### src/rtl/game_pkg.sv
// Shared constants and types for the reaction-game display path.
// Holds the block position range, the direction encoding and the default shift rates.
package game_pkg;

   typedef enum logic {
      LEFT  = 1'b0,
      RIGHT = 1'b1
   } dir_e;

   localparam logic [3:0] POS_MIN = 4'd0;
   localparam logic [3:0] POS_MAX = 4'd9;

   localparam int DEF_LIMIT0 = 49_999_999;
   localparam int DEF_LIMIT1 = 24_999_999;
   localparam int DEF_LIMIT2 = 12_499_999;
   localparam int DEF_LIMIT3 = 6_249_999;
   localparam int DEF_CW     = 26;

   // One-hot image of a block index; indices past the board light nothing.
   function automatic logic [9:0] onehot10(input logic [3:0] p);
      logic [9:0] img;
      img = 10'd0;
      if (p <= POS_MAX) begin
         img = 10'b00_0000_0001 << p;
      end else begin
         img = 10'd0;
      end
      return img;
   endfunction

endpackage

### src/rtl/block_mover_shift_tick.sv
// Divide-down counter producing block shift events at one of four rates.
// The >= compare keeps a speed-up from wrapping the counter all the way around.
module shift_tick
   import game_pkg::*;
#(
   parameter int LIMIT0 = DEF_LIMIT0,
   parameter int LIMIT1 = DEF_LIMIT1,
   parameter int LIMIT2 = DEF_LIMIT2,
   parameter int LIMIT3 = DEF_LIMIT3,
   parameter int CW     = DEF_CW
) (
   input  logic       clk,
   input  logic       rst_n,
   input  logic [1:0] speed,
   input  logic       run,
   output logic       tick
);

   logic [1:0]    speed_q_r;
   logic [CW-1:0] count_r;
   logic [CW-1:0] limit_s;
   logic          at_limit_s;

   // Speed code register; one cycle of latency from the selector.
   always_ff @(posedge clk or negedge rst_n) begin
      if (!rst_n) begin
         speed_q_r <= 2'b00;
      end else begin
         speed_q_r <= speed;
      end
   end

   // Terminal count selected by the registered speed code.
   always_comb begin
      limit_s = CW'(LIMIT0);
      case (speed_q_r)
         2'b00:   limit_s = CW'(LIMIT0);
         2'b01:   limit_s = CW'(LIMIT1);
         2'b10:   limit_s = CW'(LIMIT2);
         2'b11:   limit_s = CW'(LIMIT3);
         default: limit_s = CW'(LIMIT0);
      endcase
   end

   assign at_limit_s = (count_r >= limit_s);
   assign tick       = run & at_limit_s;

   // Counter holds while frozen so a suppressed shift fires as soon as run returns.
   always_ff @(posedge clk or negedge rst_n) begin
      if (!rst_n) begin
         count_r <= {CW{1'b0}};
      end else if (run) begin
         if (at_limit_s) begin
            count_r <= {CW{1'b0}};
         end else begin
            count_r <= count_r + {{(CW-1){1'b0}}, 1'b1};
         end
      end else begin
         count_r <= count_r;
      end
   end

endmodule

### src/rtl/block_mover.sv
// Bouncing single-LED block across LEDR[9:0], advanced by shift_tick events.
// All outputs are registered; LEDR is decoded from the next position so it tracks pos.
module block_mover
   import game_pkg::*;
#(
   parameter int LIMIT0 = DEF_LIMIT0,
   parameter int LIMIT1 = DEF_LIMIT1,
   parameter int LIMIT2 = DEF_LIMIT2,
   parameter int LIMIT3 = DEF_LIMIT3,
   parameter int CW     = DEF_CW
) (
   input  logic       Clock,
   input  logic       Resetn,
   input  logic [1:0] speed,
   input  logic       run,
   output logic [9:0] LEDR,
   output logic [3:0] pos,
   output logic       dir,
   output logic       shift
);

   dir_e       state_r;
   logic [3:0] pos_r;
   logic [9:0] ledr_r;
   logic       shift_r;
   logic       tick_s;

   shift_tick #(
      .LIMIT0 (LIMIT0),
      .LIMIT1 (LIMIT1),
      .LIMIT2 (LIMIT2),
      .LIMIT3 (LIMIT3),
      .CW     (CW)
   ) u_shift_tick (
      .clk   (Clock),
      .rst_n (Resetn),
      .speed (speed),
      .run   (run),
      .tick  (tick_s)
   );

   // Direction state machine; end cells turn the block around on the following shift.
   always_ff @(posedge Clock or negedge Resetn) begin
      if (!Resetn) begin
         state_r <= RIGHT;
         pos_r   <= POS_MIN;
         ledr_r  <= onehot10(POS_MIN);
         shift_r <= 1'b0;
      end else begin
         shift_r <= tick_s;
         if (tick_s) begin
            case (state_r)
               RIGHT: begin
                  if (pos_r >= POS_MAX) begin
                     state_r <= LEFT;
                     pos_r   <= POS_MAX - 4'd1;
                     ledr_r  <= onehot10(POS_MAX - 4'd1);
                  end else begin
                     state_r <= RIGHT;
                     pos_r   <= pos_r + 4'd1;
                     ledr_r  <= onehot10(pos_r + 4'd1);
                  end
               end
               LEFT: begin
                  if (pos_r <= POS_MIN) begin
                     state_r <= RIGHT;
                     pos_r   <= POS_MIN + 4'd1;
                     ledr_r  <= onehot10(POS_MIN + 4'd1);
                  end else begin
                     state_r <= LEFT;
                     pos_r   <= pos_r - 4'd1;
                     ledr_r  <= onehot10(pos_r - 4'd1);
                  end
               end
               default: begin
                  state_r <= RIGHT;
                  pos_r   <= POS_MIN;
                  ledr_r  <= onehot10(POS_MIN);
               end
            endcase
         end else begin
            state_r <= state_r;
            pos_r   <= pos_r;
            ledr_r  <= ledr_r;
         end
      end
   end

   assign LEDR  = ledr_r;
   assign pos   = pos_r;
   assign dir   = (state_r == RIGHT);
   assign shift = shift_r;

endmodule
### config.mk
export PLATFORM = ihp-sg13g2
export DESIGN_NAME = block_mover
export DESIGN_NICKNAME = d
export VERILOG_FILES = /design/src/rtl/game_pkg.sv /design/src/rtl/block_mover_shift_tick.sv /design/src/rtl/block_mover.sv
export SDC_FILE = /design/constraint.sdc
export NUM_CORES = 1
export LEC_CHECK = 0
export ABC_AREA = 1
export BUFFER_PORTS_ARGS = -buffer_cell sg13g2_buf_1
export CORE_MARGIN = 20
export CORE_UTILIZATION = 46
export CTS_CLUSTER_DIAMETER = 150
export DETAILED_ROUTE_END_ITERATION = 8
export PLACE_DENSITY = 0.65
export SYNTH_ARGS = -nofsm -noshare
export SYNTH_HDL_FRONTEND = slang
export SYNTH_SLANG_ARGS = --single-unit
### constraint.sdc
create_clock -name Clock -period 4 [get_ports Clock]
set_input_delay 0.4 -clock Clock [delete_from_list [all_inputs] [get_ports Clock]]
set_output_delay 0.4 -clock Clock [all_outputs]
set_load 0.02 [all_outputs]
==> flow_summary.json <==
{
  "crit_top_cell": "nand2_1",
  "n_antenna_cell": 0,
  "skew_ns": 0.00512,
  "final_nets": 372,
  "die_w_um": 139,
  "drive_gt1_frac": 0.0515,
  "power_switching_mw": 0.332,
  "muxShareOfSynthArea": 0,
  "wl_metal2_um": 3610,
  "path_max_fanout": 8,
  "ios": 21,
  "synthCells": 328,
  "grt_overflow": 0,
  "drc_errors": 0,
  "seq_power_share": 0.618,
  "fillers": 562,
  "metal4_length_um": 122,
  "place.detailed.hpwl_um": 5540,
  "grtUsageTotal": 0.0546,
  "start_util": 0.482,
  "post_drt_wl_per_cell_um": 19.2,
  "rsz0062_at_grt": "no",
  "drt-pass1-iter-count": 4,
  "synthSimpleGateAreaFrac": 0.340,
  "critical_path.top_delay_family": "simple AND/OR/NAND/NOR gates",
  "outcome": "complete, no violations",
  "required_ns": 4.11,
  "globalplace.congestion": 0.491,
  "rows": 25,
  "syn_to_final_growth_pct": 7.80,
  "drtIter0Drc": 73,
  "path_class": "flop to flop",
  "period_share": 0.517,
  "vdd_drop_max_mv": 2.50,
  "synth.yosys.seq_area_share": 0.483,
  "clock_power_share": 0.144,
  "die_area_um2": 19200,
  "cts.sinks": 44,
  "p_leak_nw": 290,
  "cts_buffers": 9,
  "cap_violations": 0,
  "wl_metal3_um": 3370,
  "swShare": 0.266,
  "cpPeakStageDelay_ns": 0.27,
  "internal_power_mw": 0.916,
  "antenna_found_initial": 0,
  "die_y_um": 139,
  "post-cts-setup-buffer-count": 0,
  "worstSetupStartpointType": "flop",
  "htree_levels": 3,
  "worst-path-buf-inv": 3,
  "syn-mean-instance-area_um2": 13.6,
  "p_comb_frac": 0.238,
  "syn_area_um2": 4460,
  "synth-compound-area-share": 0.0764,
  "ctsResizeCount": 0,
  "tns_ns": 0,
  "clk_latency_ns": 0.23,
  "nWellTaps": 0,
  "min_period_ns": 2.07,
  "fmax_ghz": 0.484,
  "p_total_mw": 1.25,
  "synth_comb_area_leader": "simple AND/OR/NAND/NOR gates",
  "yosysWarnings": 1,
  "hold_viol": 0,
  "r2r_setup_slack_ns": 1.93,
  "synth-xor-area-share": 0.0390,
  "via_count": 2110,
  "root_buffer": "buf_4",
  "path_clk_slew_ns": 0.04,
  "cp_slowest_cell": "dfrbpq_1",
  "core_area_um2": 9250,
  "synth.distinct_cells": 22,
  "report.final.slew_viol_count": 0,
  "routed_wl_um": 7100,
  "hold_buffers": 0,
  "io_buffers": 20,
  "ant_nets": 0,
  "grt_pass1_vias": 2181,
  "viasPerCell": 5.72,
  "end_kind": "flop",
  "power_density_nw_per_um2": 259,
  "grt_pass1_wl_um": 12100,
  "grt_max_degree": 9,
  "cp.arrival_ns": 2.18,
  "worstMarginPinSlew_ns": 0.256,
  "ys_ff_latch": 44,
  "slew_headroom": 0.898,
  "drv_fanout": 0,
  "tritoncts": "done",
  "setup_violations": 0,
  "clockBufferDepth": 2,
  "holdCritPathClass": "primary input to flop",
  "syn_nets": 333,
  "worstPathCellList": "nor2_1 -> inv_1 -> a21oi_1 -> nand2_1 -> nand2_1 -> nand2_1 -> nand2_1 -> nand2_1 -> nand2_1 -> nand2_1 -> nand2_1 -> nand2_1 -> nand2_1 -> nand2_1 -> nand2_2 -> buf_1 -> buf_1 -> nand2_1 -> nor2_1"
}
-- metrics by stage --
step	utilization	hold slack, ns	setup slack (ns)	instances	instance area (µm²)
finish	0.520	0.253	1.93	369	4810
global route	0.520	0.225	1.63	369	4810
CTS	0.520	0.239	1.90	369	4810
detailed placement	0.504	0.283	1.92	356	4660
global placement	0.504	0.281	1.92	356	4660
floorplan	-	0.271	2.35	328	4460
-- path summary, 6_finish.rpt --
kind	depth (start not counted)	startpoint	endpoint
hold reg to reg	2	LEDR[7]	LEDR[7]
hold / removal	1	speed[1]	u_shift_tick.speed_q_r[1]
setup reg to reg	19	u_shift_tick.speed_q_r[0]	u_shift_tick.count_r[23]
setup / recovery	19	u_shift_tick.speed_q_r[0]	u_shift_tick.count_r[23]
min in group asynchronous	1	Resetn	LEDR[5]
max in group asynchronous	4	Resetn	u_shift_tick.count_r[21]
-- state kept, by name (all words and copies together), names as in the netlist --
register / flops
u_shift_tick.speed_q_r: 2
u_shift_tick.count_r: 26
LEDR: 10
shift: 1
pos: 4
dir: 1
-- power by group through the flow --
stage,logic [mW],clock network (mW),registers [mW]
2_1_floorplan,0.193,0,0.793
3_3_place_gp,0.297,0,0.779
3_5_place_dp,0.299,0,0.778
4_1_cts,0.299,0.187,0.771
5_1_grt,0.337,0.203,0.780
6_report,0.297,0.180,0.771
-- placed cells by master, fill, tap and decap left out, drive strengths merged --
cell	Yosys	final
a21oi	19	19
a221oi	1	1
a22oi	5	5
and2	5	5
buf	7	44
dfrbpq	44	44
inv	40	44
nand2	96	96
nand2b	6	6
nand3	10	10
nand4	3	3
nor2	42	42
nor2b	3	3
nor3	24	24
o21ai	11	11
xnor2	11	11
xor2	1	1
-- cells by family (layout without fill, tap and decap cells) --
family	count (synthesis)	count (layout)
compound gates	36	36
simple gates	189	189
buf+inv	47	88
flops	44	44
xor+xnor	12	12
-- Yosys cell counts (all sizes together) --
cell,instances,area share
a21oi,19,0.039
a221oi,1,0.0033
a22oi,5,0.012
and2,5,0.010
buf,7,0.013
dfrbpq,44,0.48
inv,40,0.049
nand2,96,0.16
nand2b,6,0.012
nand3,10,0.020
nand4,3,0.0073
nor2,42,0.070
nor2b,3,0.0069
nor3,24,0.054
o21ai,11,0.022
xnor2,11,0.036
xor2,1,0.0033
-- metal layers --
layer | part of all wire | global-route usage | vias up
Metal4 | 0.017 | 0 | 0
Metal1 | - | - | 1152
Metal5 | 0 | 0 | -
Metal3 | 0.47 | 0.0939 | 29
Metal2 | 0.51 | 0.128 | 929
-- area by class of cell --
cell class | instances | area (µm²) | share of cell area
flip-flops and latches | 44 | 2160 | 0.448
multi-input cells | 237 | 2030 | 0.422
repair buffers | 35 | 254 | 0.0528
inverters | 40 | 218 | 0.0452
clock buffers | 9 | 131 | 0.0271
clock inverters | 4 | 21.8 | 0.00452
-- worst reg2reg max path: stages, from the launching register on --
cell and delay (ns):
dfrbpq_1 0.27, nor2_1 0.26, inv_1 0.17, a21oi_1 0.11, nand2_1 0.07, nand2_1 0.04, nand2_1 0.06, nand2_1 0.05
nand2_1 0.05, nand2_1 0.04, nand2_1 0.05, nand2_1 0.04, nand2_1 0.05, nand2_1 0.05, nand2_1 0.07, nand2_2 0.09
buf_1 0.17, buf_1 0.19, nand2_1 0.07, nor2_1 0.05
No activity file was read; power rests on OpenSTA's default activity.
